$ cat src/rtl/us_timming_pkg.sv
// Shared types and widths for the us_timming transmit scheduler.
package us_timming_pkg;

    localparam int FLOW_W  = 128;
    localparam int GRANT_W = 3;

    typedef enum logic [2:0] {
        ST_IDLE      = 3'd0,
        ST_ARB       = 3'd1,
        ST_START     = 3'd2,
        ST_WAIT_DONE = 3'd3,
        ST_GAP       = 3'd4
    } state_t;

endpackage

$ cat src/rtl/us_timming_tx_scheduler_rr_pick.sv
// Combinational round-robin search: first eligible channel after ptr,
// wrapping around, with ptr itself checked last.
module rr_pick #(
    parameter int CH_NUM = 4,
    localparam int IW    = $clog2(CH_NUM)
) (
    input  logic [CH_NUM-1:0] elig,
    input  logic [IW-1:0]     ptr,
    output logic              hit,
    output logic [IW-1:0]     idx
);

    always_comb begin : search
        logic [IW:0] j;
        hit = 1'b0;
        idx = '0;
        j   = '0;
        for (int i = 1; i <= CH_NUM; i++) begin
            j = {1'b0, ptr} + (IW+1)'(i);
            if (j >= (IW+1)'(CH_NUM))
                j = j - (IW+1)'(CH_NUM);
            if (!hit && elig[j[IW-1:0]]) begin
                hit = 1'b1;
                idx = j[IW-1:0];
            end
        end
    end

endmodule

$ cat src/rtl/us_timming_tx_scheduler.sv
// Round-robin scheduler sharing one 128-bit transmit flow between
// CH_NUM request-driver channels, with timeout abort and inter-grant gap.
module us_timming_tx_scheduler
    import us_timming_pkg::*;
#(
    parameter int CH_NUM      = 4,
    parameter int CNT_W       = 12,
    parameter int TIMEOUT_CYC = 4096,
    parameter int GAP_CYC     = 4
) (
    input  logic                     sys_clk_i,
    input  logic                     rst_i,
    input  logic                     enable_i,
    input  logic                     flush_i,
    input  logic [CNT_W-1:0]         thresh_i,
    input  logic [CH_NUM-1:0]        ch_empty_i,
    input  logic [CH_NUM*CNT_W-1:0]  ch_cache_count_i,
    output logic [CH_NUM-1:0]        ch_start_trigger_o,
    input  logic [CH_NUM-1:0]        ch_done_pulse_i,
    input  logic [CH_NUM-1:0]        ch_flow_vld_i,
    input  logic [CH_NUM*FLOW_W-1:0] ch_flow_i,
    output logic                     flow_vld_o,
    output logic [FLOW_W-1:0]        flow_o,
    output logic [GRANT_W-1:0]       grant_id_o,
    output logic                     busy_o,
    output logic                     timeout_err_o,
    output logic [GRANT_W-1:0]       timeout_ch_o
);

    localparam int IW = $clog2(CH_NUM);
    localparam int TW = $clog2(TIMEOUT_CYC) + 1;
    localparam int GW = $clog2(GAP_CYC + 1);
    localparam logic [TW-1:0] TMR_LAST = TW'(TIMEOUT_CYC - 1);
    localparam logic [GW-1:0] GAP_LAST = GW'(GAP_CYC - 1);

    state_t            state;
    logic [IW-1:0]     ptr;
    logic [IW-1:0]     gnt;
    logic [TW-1:0]     tmr;
    logic [GW-1:0]     gap_cnt;
    logic [CH_NUM-1:0] elig;
    logic              hit;
    logic [IW-1:0]     idx;
    logic              sel_vld;
    logic [FLOW_W-1:0] sel_flow;
    logic              fwd_en;

    always_comb begin
        elig = '0;
        for (int k = 0; k < CH_NUM; k++)
            elig[k] = !ch_empty_i[k] &&
                      (flush_i ||
                       ch_cache_count_i[k*CNT_W +: CNT_W] >= thresh_i);
    end

    rr_pick #(.CH_NUM(CH_NUM)) u_pick (
        .elig (elig),
        .ptr  (ptr),
        .hit  (hit),
        .idx  (idx)
    );

    assign grant_id_o = GRANT_W'(gnt);

    always_ff @(posedge sys_clk_i or posedge rst_i) begin
        if (rst_i) begin
            state              <= ST_IDLE;
            ptr                <= IW'(CH_NUM - 1);
            gnt                <= '0;
            ch_start_trigger_o <= '0;
            busy_o             <= 1'b0;
            timeout_err_o      <= 1'b0;
            timeout_ch_o       <= '0;
            tmr                <= '0;
            gap_cnt            <= '0;
        end else begin
            timeout_err_o <= 1'b0;
            unique case (state)
                ST_IDLE: begin
                    if (enable_i && |elig)
                        state <= ST_ARB;
                end
                ST_ARB: begin
                    if (hit) begin
                        gnt                <= idx;
                        ptr                <= idx;
                        ch_start_trigger_o <= CH_NUM'(1) << idx;
                        busy_o             <= 1'b1;
                        state              <= ST_START;
                    end else begin
                        state <= ST_IDLE;
                    end
                end
                ST_START: begin
                    tmr   <= '0;
                    state <= ST_WAIT_DONE;
                end
                ST_WAIT_DONE: begin
                    // done is checked first so it wins over a same-cycle expiry
                    if (ch_done_pulse_i[gnt]) begin
                        ch_start_trigger_o <= '0;
                        busy_o             <= 1'b0;
                        gap_cnt            <= '0;
                        state              <= ST_GAP;
                    end else if (tmr == TMR_LAST) begin
                        ch_start_trigger_o <= '0;
                        busy_o             <= 1'b0;
                        timeout_err_o      <= 1'b1;
                        timeout_ch_o       <= GRANT_W'(gnt);
                        gap_cnt            <= '0;
                        state              <= ST_GAP;
                    end else if (tmr != '1) begin
                        tmr <= tmr + TW'(1);
                    end
                end
                ST_GAP: begin
                    if (gap_cnt == GAP_LAST)
                        state <= ST_IDLE;
                    else
                        gap_cnt <= gap_cnt + GW'(1);
                end
                default: state <= ST_IDLE;
            endcase
        end
    end

    assign sel_vld  = ch_flow_vld_i[gnt];
    assign sel_flow = ch_flow_i[int'(gnt)*FLOW_W +: FLOW_W];

    // the first GAP cycle is the one right after done; its flow still counts
    assign fwd_en = (state == ST_START) || (state == ST_WAIT_DONE) ||
                    ((state == ST_GAP) && (gap_cnt == '0));

    always_ff @(posedge sys_clk_i or posedge rst_i) begin
        if (rst_i) begin
            flow_vld_o <= 1'b0;
            flow_o     <= '0;
        end else begin
            flow_vld_o <= fwd_en && sel_vld;
            if (sel_vld)
                flow_o <= sel_flow;
        end
    end

endmodule

$ cat config.mk
export PLATFORM = ihp-sg13g2
export DESIGN_NAME = us_timming_tx_scheduler
export DESIGN_NICKNAME = d
export VERILOG_FILES = /design/src/rtl/us_timming_pkg.sv /design/src/rtl/us_timming_tx_scheduler_rr_pick.sv /design/src/rtl/us_timming_tx_scheduler.sv
export SDC_FILE = /design/constraint.sdc
export NUM_CORES = 1
export LEC_CHECK = 0
export ABC_AREA = 0
export BUFFER_PORTS_ARGS = -buffer_cell sg13g2_buf_4
export CORE_MARGIN = 20
export CORE_UTILIZATION = 31
export DETAILED_ROUTE_END_ITERATION = 7
export GPL_TIMING_DRIVEN = 0
export PLACE_DENSITY = 0.72
export REMOVE_ABC_BUFFERS = 1
export SETUP_SLACK_MARGIN = 0.1
export SYNTH_ARGS = -nofsm -noshare
export SYNTH_HDL_FRONTEND = slang
export SYNTH_SLANG_ARGS = --single-unit
export TNS_END_PERCENT = 5
$ cat constraint.sdc
create_clock -name sys_clk_i -period 2.89 [get_ports sys_clk_i]
set_input_delay 0.1445 -clock sys_clk_i [delete_from_list [all_inputs] [get_ports sys_clk_i]]
set_output_delay 0.1445 -clock sys_clk_i [all_outputs]
set_load 0.02 [all_outputs]
Yosys cells after proc, flatten, opt, wreduce, memory -nomap -nowiden
Cells that the tools add are included.

Add/subtract/negate cells: 10. Order comparisons: 13. Equal/unequal tests: 15. Shifts and indexed selects: 2. Mux-type cells: 49. Bitwise gates (word level): 1. Reduce and logical (&&, ||, !) cells: 35.

Operators by type and width (number): variable part select 512 x 10 -> 128 bit (1); greater-or-equal comparator 12 bit (4); 2-to-1 mux 13 bit (3); one-hot mux 13 bit (2 select lines) (1); 2-to-1 mux 3 bit (7); 2-to-1 mux 2 bit (9); 2-to-1 mux 1 bit (16); < comparator 2 x 3 -> 1 bit, second input constant (5); one-hot mux 3 bit (5 select lines) (1); inequality test 2 bit, second input constant (7); adder 13 x 1 -> 13 bit, second input constant (1); == test 13 x 12 -> 1 bit, second input constant (1); inequality test 13 bit, second input constant (1); binary-select mux 1 bit (select 2 bit) (6); greater-or-equal comparator 3 bit, second input constant (4); 2-to-1 mux 4 bit (3); AND reduction 3 bit (4); logical AND 1 bit (10); == test 3 x 2 -> 1 bit, second input constant (3); one-hot mux 4 bit (2 select lines) (1); subtractor 2 x 1 -> 2 bit, second input constant (4); logical NOT 1 bit (7); adder 2 x 2 -> 3 bit, second input constant (2); logical NOT 3 bit (2); 15 further kinds (22).

Bits in registers: 160. Input port bits: 588. Word-level logic and storage cells: 136.

Longest topological paths before layout
Gate-level depths: netlist of run 1.

Depth after elaboration: 18. Depth in mapped cells: 12. Depth with buffers taken out: 9.

Modules after synthesis
Synthesis of run 1 repeated with hierarchy kept, for this count alone.

Cells, all modules: 786. Area total of the unflattened synthesis: 18441.3 um^2.

By module, submodules not included: us_timming_tx_scheduler (times used 1, cells each 771, area each 18292.6 um^2); rr_pick (times used 1, cells each 15, area each 148.7 um^2).

Least setup slack after synthesis of run 1
OpenSTA, ideal clock, no wires.

Kind: reg-to-reg. Start: register tmr[0]. End: register state[0]. Setup time: 0.117 ns. Data arrival time: 1.396 ns. Slack: 1.377 ns. Stages on the path, launching flop included: 13. Buffers on the path: 3. Clock period less this slack: 1.513 ns. Path through: dfrbpq_1 > buf_8 > nand3_1 > nor2_2 > nand3_1 > nor2_2 > buf_8 > nand4_1 > o21ai_1 > buf_4 > nand2_1 > o21ai_1 > and2_1.

Cells in the longest elaborated chain, start to end: 3.

RTL lines: start: declaration (RTL line us_timming_tx_scheduler.sv:39) `logic [TW-1:0] tmr;`; start signal: assignment (RTL line us_timming_tx_scheduler.sv:113) `tmr <= tmr + TW'(1);`; == test 13 x 12 -> 1 bit (RTL line us_timming_tx_scheduler.sv:105) `end else if (tmr == TMR_LAST) begin`; inequality test 3 bit (no line); AND reduction 3 bit (no line); end signal: assignment (RTL line us_timming_tx_scheduler.sv:104) `state <= ST_GAP;`; end signal: assignment (RTL line us_timming_tx_scheduler.sv:111) `state <= ST_GAP;`; end signal: assignment (RTL line us_timming_tx_scheduler.sv:118) `state <= ST_IDLE;`; end: declaration (RTL line us_timming_tx_scheduler.sv:36) `state_t state;`.

No other way between the ends. A chain may end at the register's enable or synchronous reset.

Worst setup path after layout of run 1
Start: register gnt[0]. End: register flow_o[100].

Cells in the longest elaborated chain, start to end: 2. Elaborated cells on any way between the ends: 3. Classes of those cells: 1 x shift; 2 x mux.

RTL lines: start: declaration (RTL line us_timming_tx_scheduler.sv:38) `logic [IW-1:0] gnt;`; start signal: assignment (RTL line us_timming_tx_scheduler.sv:85) `gnt <= idx;`; parallel branches: the longest is 2 deep, another holds variable part select 512 x 10 -> 128 bit; end signal: assignment (RTL line us_timming_tx_scheduler.sv:141) `flow_o <= sel_flow;`; end: declaration (RTL line us_timming_tx_scheduler.sv:23) `output logic [FLOW_W-1:0] flow_o,`.

Several ways; the timed one is not identified. The select of a mux whose other input is x is not followed.

==> run_results.csv, run 1 <==
group,metric,value,unit
run_status,outcome,"finished, violations left",
run_status,violations,"fanout limit",
timing,clock_skew,0.0117,ns
cells_and_area,diodes,0,
clock_tree,cts_buffer_depth,3,
global_routing,grt_use_total,11.8,%
worst_setup_path,critPathLaunchType,"flop",
cells_and_area,layoutNonFillerInstCount,1598,
worst_setup_path,cpPeakStageDelay,0.25,ns
job,maxCapViolations,0,
route,via_per_inst,6.20,
global_routing,antenna_found_initial,1,
die,die_h,284,microns
synthesis,synth_area_leaders,"dfrbpq_1 43%, mux4_1 27%, mux2_1 13%",
worst_setup_path,cp.arrival,2.80,ns
timing,setup_viol,0,
placement,dpl.hpwl,66400,microns
placement,post-place-ws,-0.498,ns
power,p_leak,2030,nW
die,fp-row-count,63,
worst_setup_path,crit_type,"reg -> reg",
die,ios,729,
cells_and_area,final_util,53.0,%
clock_tree,htreeDepth,5,
worst_setup_path,slowest_stage,"buf_4",
synthesis,syn_area,18400,sq um
timing,fmax,391,MHz
timing,setup_slack,0.332,ns
timing,hold_violations,0,
placement,dp.cells,1548,
clock_tree,cts_tree,"done",
worst_setup_path,worstPathRequired,3.14,ns
cells_and_area,final_cell_mix,"728 x buf_4, 160 x dfrbpq_1, 131 x mux2_1",
synthesis,syn_inst,784,
power,report.power.total,0.0139,W
timing,fanout_violations,1,
timing,rsz0062_at_grt,"true",
timing,fin_crit,2.56,ns
cells_and_area,fillers,3024,
synthesis,syn_area_per_cell,23.5,sq um
hold_path,min_path_type,"in -> reg",
cells_and_area,finalNetCount,2188,
worst_setup_path,path_cells,"buf_1 > buf_4 > buf_2 > buf_4 > mux4_1 > buf_1 > buf_1 > buf_1 > buf_1 > buf_2 > mux2_1",
die,start_util,31.7,%
clock_tree,cts-buffers-inserted,49,
worst_setup_path,r2r_slack,0.33,ns
power,peakVddDrop,12.3,mV
global_routing,gr-total-overflow,0,
die,die_w,284,microns
route,routed_wl,74800,microns
synthesis,synth_top_area_share,42.6,%
route,wire_per_inst,46.8,microns
route,drt_pass1_iterations,5,
cells_and_area,syn_to_final_growth,66.9,%
route,drc,0,
clock_tree,clock_sinks,160,
die,die_area,80400,sq um
worst_setup_path,cp-end-kind,"flop",
global_routing,grt_max_degree,17,
timing,post-route-period-util,88.5,%
synthesis,synth_area_leader_cell,"dfrbpq_1",
clock_tree,cts.clk_slew.worst_paths,0.03,ns
route,dr_total_vias,9901,
clock_tree,cts-root-buf,"buf_8",
cells_and_area,layout_commonest_cell,"buf_4",
timing,relSlewSlack,82.5,%
die,fp.coreArea,58000,sq um
timing,maxSlewViolCount,0,
synthesis,synthFlopType,"dfrbpq_1",
placement,portBuffers,726,
route,drt_iter0_drc,510,
worst_setup_path,path_max_fanout,8,
worst_setup_path,crit_top_cell,"buf_1",
die,taps,0,
placement,gp_congestion,0.713,
route,ant_nets,0,
synthesis,yosys.cell_types.count,32,
clock_tree,post-cts-setup-buffers,0,
synthesis,ys_seq_area_share,42.6,%
global_routing,grt_pass1_vias,10743,
cells_and_area,layout-drive-gt1-share,49.5,%
timing,tightest_slew,0.438,ns
timing,hold_ws,0.124,ns
synthesis,ys_ff_latch,160,
power,power_density,452,nW/um^2
global_routing,grt_pass1_wl,101000,microns
synthesis,ys_warn_count,1,
clock_tree,clock_latency,0.37,ns
## registers in the layout, indices dropped and copies added, names as in the netlist, 2 cells and up
name	flops
flow_o	128
ch_start_trigger_o	4
gap_cnt	3
timeout_ch_o	2
tmr	13
ptr	2
state	3
gnt	2
## timing repair
| item | in CTS | in global routing |
|---|---|---|
| setup endpoints to repair | 102 | 24 |
| resized for setup | 10 | 3 |
| hold buffers | 1 | 0 |
| hold endpoints to repair | 1 | 0 |
| pin swaps | 0 | 0 |
## area by class of cell
cell class	count	area, sq um	share of cell area [%]
clock buffer	49	1500	4.90
inverter	31	169	0.549
tie	2	14.5	0.0473
timing repair buffer	832	11300	36.9
multi-input combinational	524	9840	32.0
sequential	160	7840	25.5
## critical path: cells and delay by family, from the launching register on
family | cells | cell delay, ns
buffers and inverters | 9 | 1.88
DFF | 1 | 0.17
muxes | 2 | 0.36
## cell families (layout without fill, tap and decap cells)
family	Yosys count	after routing	share of synthesized area, %
mux	261	261	39.8
flops	160	160	42.6
simple gates	148	148	7.32
compound gates	111	111	6.00
buf+inv	99	912	3.89
xor+xnor	4	4	0.316
other cells	1	2	0.0394
## per-stage QoR
step           setup TNS [ns]  cell area, sq um
6_report                    0             30700
5_1_grt                     0             30700
4_1_cts                     0             30700
3_5_place_dp           -18.44             29200
3_3_place_gp         -1112.75             28400
2_1_floorplan         -627.90             17900
## cells in the mapped netlist (9+ instances only)
cell type  count
nor2_1        20
nand3_1        9
inv_1         31
mux4_1       130
dfrbpq_1     160
nand2b_1      42
o21ai_1       69
a21o_1        11
nand2_1       19
mux2_1       131
a21oi_1       18
buf_1         58
a221oi_1       9
nor2b_1       24
## layer usage
metal	wire (microns)	global-route usage (%)
Metal4	1400	0.112
Metal2	39900	29.1
Metal5	0	0
Metal3	33400	19.0
## report_power, final
part | total, W | internal (W) | switching (W)
combinational | 0.00663 | 0.00388 | 0.00275
clock | 0.00241 | 0.00164 | 0.000765
sequential | 0.00483 | 0.00445 | 0.000386
## path summary, 6_finish.rpt
path / startpoint / depth (start not counted) / endpoint
hold reg to reg: busy_o / 2 / busy_o
max in group asynchronous: rst_i / 6 / flow_o[16]
setup / recovery: gnt[0] / 11 / flow_o[100]
min in group asynchronous: rst_i / 3 / tmr[5]
hold / removal: ch_flow_i[135] / 3 / flow_o[7]
setup reg to reg: gnt[0] / 11 / flow_o[100]
(Power assumes the default switching activity.)
==> run 2, diff against run 1 <==
--- a/config.mk
+++ b/config.mk
@@ -9,2 +9,3 @@
 export BUFFER_PORTS_ARGS = -buffer_cell sg13g2_buf_4
+export CAP_MARGIN = 10
 export CORE_MARGIN = 20
@@ -13,3 +14,3 @@
 export GPL_TIMING_DRIVEN = 0
-export PLACE_DENSITY = 0.72
+export PLACE_DENSITY = 0.7
 export REMOVE_ABC_BUFFERS = 1
==> constraint.sdc (replaced) <==
create_clock -name sys_clk_i -period 2.5 [get_ports sys_clk_i]
set_input_delay 0.125 -clock sys_clk_i [delete_from_list [all_inputs] [get_ports sys_clk_i]]
set_output_delay 0.125 -clock sys_clk_i [all_outputs]
set_load 0.005 [all_outputs]
==> run_results.csv, run 2 (synthesis gave the netlist of run 1 again) <==
group,metric,value,unit
cells_and_area,syn_to_final_growth,66.8,%
worst_setup_path,path_max_fanout,8,
worst_setup_path,crit_top_cell,"buf_1",
worst_setup_path,r2r_start,"gnt[0]",
worst_setup_path,critPathLaunchType,"flop",
route,wire_per_inst,47.1,microns
timing,fanout_violations,1,
route,via_per_inst,6.19,
placement,dpl.hpwl,66200,microns
clock_tree,post-cts-setup-buffers,0,
run_status,violations,"fanout limit",
clock_tree,cts.clk_slew.worst_paths,0.03,ns
global_routing,antenna_found_initial,0,
worst_setup_path,worstPathRequired,2.38,ns
cells_and_area,largest_register_ffs,128,
die,fp-row-count,63,
cells_and_area,finalNetCount,2186,
worst_setup_path,path_cells,"buf_2 > buf_1 > buf_1 > buf_2 > buf_1 > buf_4",
die,die_h,284,microns
worst_setup_path,slowest_stage,"buf_1",
route,drc,0,
hold_path,min_path_type,"in -> reg",
die,taps,0,
route,drt_pass1_iterations,5,
timing,clock_skew,0.0114,ns
cells_and_area,diodes,0,
cells_and_area,regMostFlops,"flow_o",
clock_tree,clock_sinks,160,
cells_and_area,largestRegisters,"flow_o x128, tmr x13, ch_start_trigger_o x4",
job,maxCapViolations,0,
power,power_density,504,nW/um^2
cells_and_area,layout-drive-gt1-share,49.9,%
clock_tree,cts_tree,"done",
global_routing,gr-total-overflow,0,
global_routing,grt_pass1_wl,102000,microns
worst_setup_path,cp_num_buf_inv,6,
power,p_leak,2030,nW
run_status,outcome,"finished, violations left",
timing,post-route-period-util,89.4,%
worst_setup_path,crit_start,"gnt[0]",
clock_tree,cts_buffer_depth,3,
placement,gp_congestion,0.729,
timing,rsz0062_at_grt,"true",
die,die_w,284,microns
route,dr_total_vias,9886,
timing,hold_violations,0,
die,fp.coreArea,58000,sq um
route,wl_metal4,1610,microns
timing,setup_viol,0,
timing,fmax,447,MHz
clock_tree,cts-buffers-inserted,49,
timing,tightest_slew,0.411,ns
global_routing,grt_use_total,11.9,%
worst_setup_path,cpPeakStageDelay,0.37,ns
cells_and_area,final_cell_mix,"726 x buf_4, 160 x dfrbpq_1, 131 x mux2_1",
die,ios,729,
clock_tree,cts-root-buf,"buf_8",
placement,place_area,29100,sq um
timing,fin_crit,2.24,ns
worst_setup_path,cp_top_family,"buffers and inverters",
timing,relSlewSlack,83.6,%
cells_and_area,final_util,53.0,%
die,start_util,31.7,%
timing,maxSlewViolCount,0,
worst_setup_path,cp-end-kind,"primary output",
cells_and_area,layout_commonest_cell,"buf_4",
route,routed_wl,75200,microns
global_routing,grt_pass1_vias,10818,
power,report.power.total,0.0155,W
placement,portBuffers,726,
worst_setup_path,cp.arrival,2.11,ns
worst_setup_path,crit_type,"reg -> out",
hold_path,holdCritStartpoint,"ch_flow_i[176]",
route,ant_nets,0,
route,metal2_length,40400,microns
clock_tree,htreeDepth,5,
cells_and_area,fin_area,30700,sq um
route,wl_metal3,33100,microns
power,peakVddDrop,9.97,mV
route,drt_iter0_drc,529,
die,die_area,80400,sq um
clock_tree,clock_latency,0.37,ns
global_routing,grt_max_degree,17,
[run 2: cell count changes in the layout (fill, tap and decap cells not counted)]
cell | previous run | this run
buf_2 | 9 | 17
buf_1 | 94 | 86
buf_4 | 728 | 726
[run 2: final cells by class]
type / count / area, sq um
sequential: 160 / 7840
inverter: 31 / 169
fill: 3048 / 27300
multi-input combinational: 524 / 9840
tie: 2 / 14.5
timing repair buffer: 830 / 11300
clock buffer: 49 / 1500
[run 2: worst paths after layout]
check / end / slack [ns] / cells past startpoint
min: flow_o[48] / 0.10 / 3
min reg2reg: busy_o / 0.29 / 2
min in group asynchronous: flow_o[21] / 0.45 / 4
max: grant_id_o[0] / 0.26 / 6
max in group asynchronous: flow_o[98] / 1.24 / 7
max reg2reg: flow_o[101] / 0.28 / 9
[run 2: metal layers]
layer	GRT usage, %	vias up	share of wire (%)
Metal5	0	-	0.12
Metal4	0.155	8	2.1
Metal3	19.1	222	44
Metal2	29.6	4751	54
Metal1	-	4905	-
[run 2: metrics by stage]
step | hold WS [ns] | setup TNS [ns] | cells | setup slack [ns]
final | 0.104 | 0 | 1596 | 0.264
after global routing | 0.0603 | 0 | 1596 | 0.0838
after CTS | 0.0783 | 0 | 1596 | 0.0654
after detailed placement | 0.287 | -10.94 | 1546 | -0.367
after global placement | 0.284 | -1227.59 | 1443 | -6.57
after floorplan | 0.270 | -740.86 | 717 | -4.49
[run 2: tightest hold or removal path, stage by stage]
cell	delay, ns
buf_4	0.06
mux4_1	0.14
mux2_1	0.08
[run 2: where the power goes]
group	switching (W)	internal (W)
combinational	0.00260	0.00446
sequential	0.000462	0.00514
clock	0.000896	0.00190
total	0.00396	0.0115
[run 2: repair_timing]
| item | 4_1_cts | 5_1_grt |
|---|---|---|
| hold buffers | 1 | 0 |
| setup endpoints to repair | 82 | 48 |
| hold endpoints to repair | 1 | 0 |
| resized for setup | 11 | 6 |
==> run 3, diff against run 2 <==
- CORE_UTILIZATION: 31 -> 30
- PLACE_DENSITY: 0.7 -> unset
- PLACE_DENSITY_LB_ADDON: unset -> 0.1
==> run_results.csv, run 3 (synthesis gave the netlist of run 1 again) <==
group,metric,value,unit
cells_and_area,final_cell_mix,"730 x buf_4, 160 x dfrbpq_1, 131 x mux2_1",
hold_path,min_path_type,"in -> reg",
power,p_leak,2130,nW
route,wl_metal4,1050,microns
route,drc,0,
die,die_area,82700,sq um
cells_and_area,layout-drive-gt1-share,50.2,%
global_routing,grt_use_total,11.4,%
power,switching_power,0.00399,W
timing,clock_skew,0.00837,ns
cells_and_area,layoutNonFillerInstCount,1597,
worst_setup_path,worstPathRequired,2.75,ns
power,clkPwrFrac,17.8,%
power,report.power.total,0.0155,W
timing,tightest_slew,0.427,ns
cells_and_area,multiInputGateArea,9840,sq um
timing,timing.setup.tns,0,ns
route,dr_total_vias,9635,
route,drt_iter0_drc,417,
worst_setup_path,slowest_stage,"dfrbpq_1",
run_status,outcome,"finished, violations left",
worst_setup_path,reg2reg_depth,10,
clock_tree,cts_tree,"done",
placement,portBuffers,726,
die,die_h,288,microns
worst_setup_path,worstReg2RegEnd,"flow_o[16]",
placement,gp_congestion,0.726,
die,taps,0,
hold_path,min_path_cells,3,
cells_and_area,regMostFlops,"flow_o",
job,maxCapViolations,0,
worst_setup_path,path_cells,"buf_2 > buf_4 > buf_4 > buf_4 > mux4_1 > buf_2 > buf_2 > buf_1 > buf_2 > mux2_1",
worst_setup_path,cp_num_buf_inv,8,
power,seq_power_share,36.0,%
hold_path,holdPathEnd,"flow_o[44]",
cells_and_area,layout_commonest_cell,"buf_4",
timing,setup_viol,0,
route,via_per_inst,6.03,
cells_and_area,diodes,0,
power,swShare,25.7,%
route,ant_nets,0,
timing,rsz0062_at_grt,"false",
global_routing,grt_pass1_vias,11080,
route,drt_pass1_iterations,5,
timing,fin_crit,2.22,ns
placement,dpl.hpwl,66700,microns
cells_and_area,largest_register_ffs,128,
die,fp.coreArea,59800,sq um
worst_setup_path,path_max_fanout,8,
cells_and_area,seq_area,7840,sq um
timing,relSlewSlack,83.0,%
worst_setup_path,cp-end-kind,"flop",
worst_setup_path,cp_top_family,"buffers and inverters",
die,die_w,288,microns
route,wl_metal3,35800,microns
timing,hold_ws,0.106,ns
worst_setup_path,crit_type,"reg -> reg",
die,start_util,30.8,%
timing,post-route-period-util,88.6,%
route,routed_wl,75200,microns
timing,setup_slack,0.285,ns
global_routing,antenna_found_initial,0,
cells_and_area,largestRegisters,"flow_o x128, tmr x13, ch_start_trigger_o x4",
global_routing,grt_pass1_wl,100000,microns
cells_and_area,fillers,3263,
route,wire_per_inst,47.1,microns
power,internal_power,0.0115,W
global_routing,gr-total-overflow,0,
clock_tree,cts-buffers-inserted,49,
hold_path,holdCritStartpoint,"ch_flow_i[172]",
cells_and_area,syn_to_final_growth,67.0,%
worst_setup_path,crit_top_cell,"buf_2",
timing,maxSlewViolCount,0,
clock_tree,clock_sinks,160,
die,fp-row-count,64,
clock_tree,cts.clk_slew.worst_paths,0.03,ns
timing,hold_violations,0,
route,metal2_length,38300,microns
global_routing,grt_max_degree,17,
clock_tree,htreeDepth,5,
clock_tree,cts-root-buf,"buf_8",
power,power_density,505,nW/um^2
power,combPwrFrac,46.1,%
worst_setup_path,cpPeakStageDelay,0.24,ns
power,peakVddDrop,13.8,mV
placement,dp.cells,1547,
timing,fanout_violations,1,
worst_setup_path,critPathLaunchType,"flop",
timing,fmax,451,MHz
clock_tree,cts_buffer_depth,3,
cells_and_area,finalNetCount,2187,
run_status,violations,"fanout limit",
worst_setup_path,r2r_slack,0.28,ns
die,ios,729,
worst_setup_path,cp.arrival,2.46,ns
clock_tree,clock_latency,0.37,ns
worst_setup_path,r2r_start,"gnt[0]",
placement,post-place-ws,-0.878,ns
==> run 3: changes by cell type in the layout (fill, tap and decap cells not counted), sizes merged <==
cell,before,now
buf,878,879
==> run 3: repair_timing <==
item,in CTS,in global routing
hold buffers,1,0
hold endpoints to repair,1,0
setup buffers,0,0
setup endpoints to repair,129,54
gates resized for setup,23,2
==> run 3: per-stage QoR <==
| step | instance area, sq um | util, % |
|---|---|---|
| finish | 30700 | 51.4 |
| global route | 30700 | 51.4 |
| CTS | 30700 | 51.4 |
| detailed placement | 29200 | 48.7 |
| global placement | 28400 | 47.5 |
| floorplan | 17900 | - |
==> run 3: routing by layer <==
layer | vias up | track usage (%) | part of all wire, %
Metal5 | - | 0 | 0.0067
Metal4 | 2 | 0.115 | 1.4
Metal3 | 109 | 19.9 | 48
Metal2 | 4627 | 26.2 | 51
Metal1 | 4897 | - | -
==> run 3: worst max-delay path by stage <==
stage          startpoint     endpoint  slack, ns  depth (start not counted)
2_1_floorplan      gnt[0]    flow_o[0]      -4.49                          2
4_1_cts            gnt[0]  flow_o[100]       0.12                         10
3_3_place_gp       gnt[0]   flow_o[32]      -6.91                          2
3_5_place_dp       gnt[0]   flow_o[93]      -0.88                         10
5_1_grt            gnt[0]   flow_o[95]       0.13                         10
6_report           gnt[0]   flow_o[16]       0.28                         10
==> run 3: worst min-delay path: cells and delay by family <==
family / cells / cell delay [ns]
buffers and inverters: 1 / 0.06
muxes: 2 / 0.22
==> run 3: power groups by stage <==
stage,Sequential (W),Clock [W],Combinational (W)
final,0.00559,0.00277,0.00715
after global routing,0.00570,0.00292,0.00756
after CTS,0.00561,0.00281,0.00722
after detailed placement,0.00560,0,0.00720
after global placement,0.00597,0,0.00731
after floorplan,0.00593,0,0.00499
==> run 3: cell type report <==
class | instances | area share (%)
Sequential cell | 160 | 25.5
Clock buffer | 49 | 4.89
Timing Repair Buffer | 831 | 37.0
Multi-Input combinational cell | 524 | 32.0
Inverter | 31 | 0.549
Tie cell | 2 | 0.0472
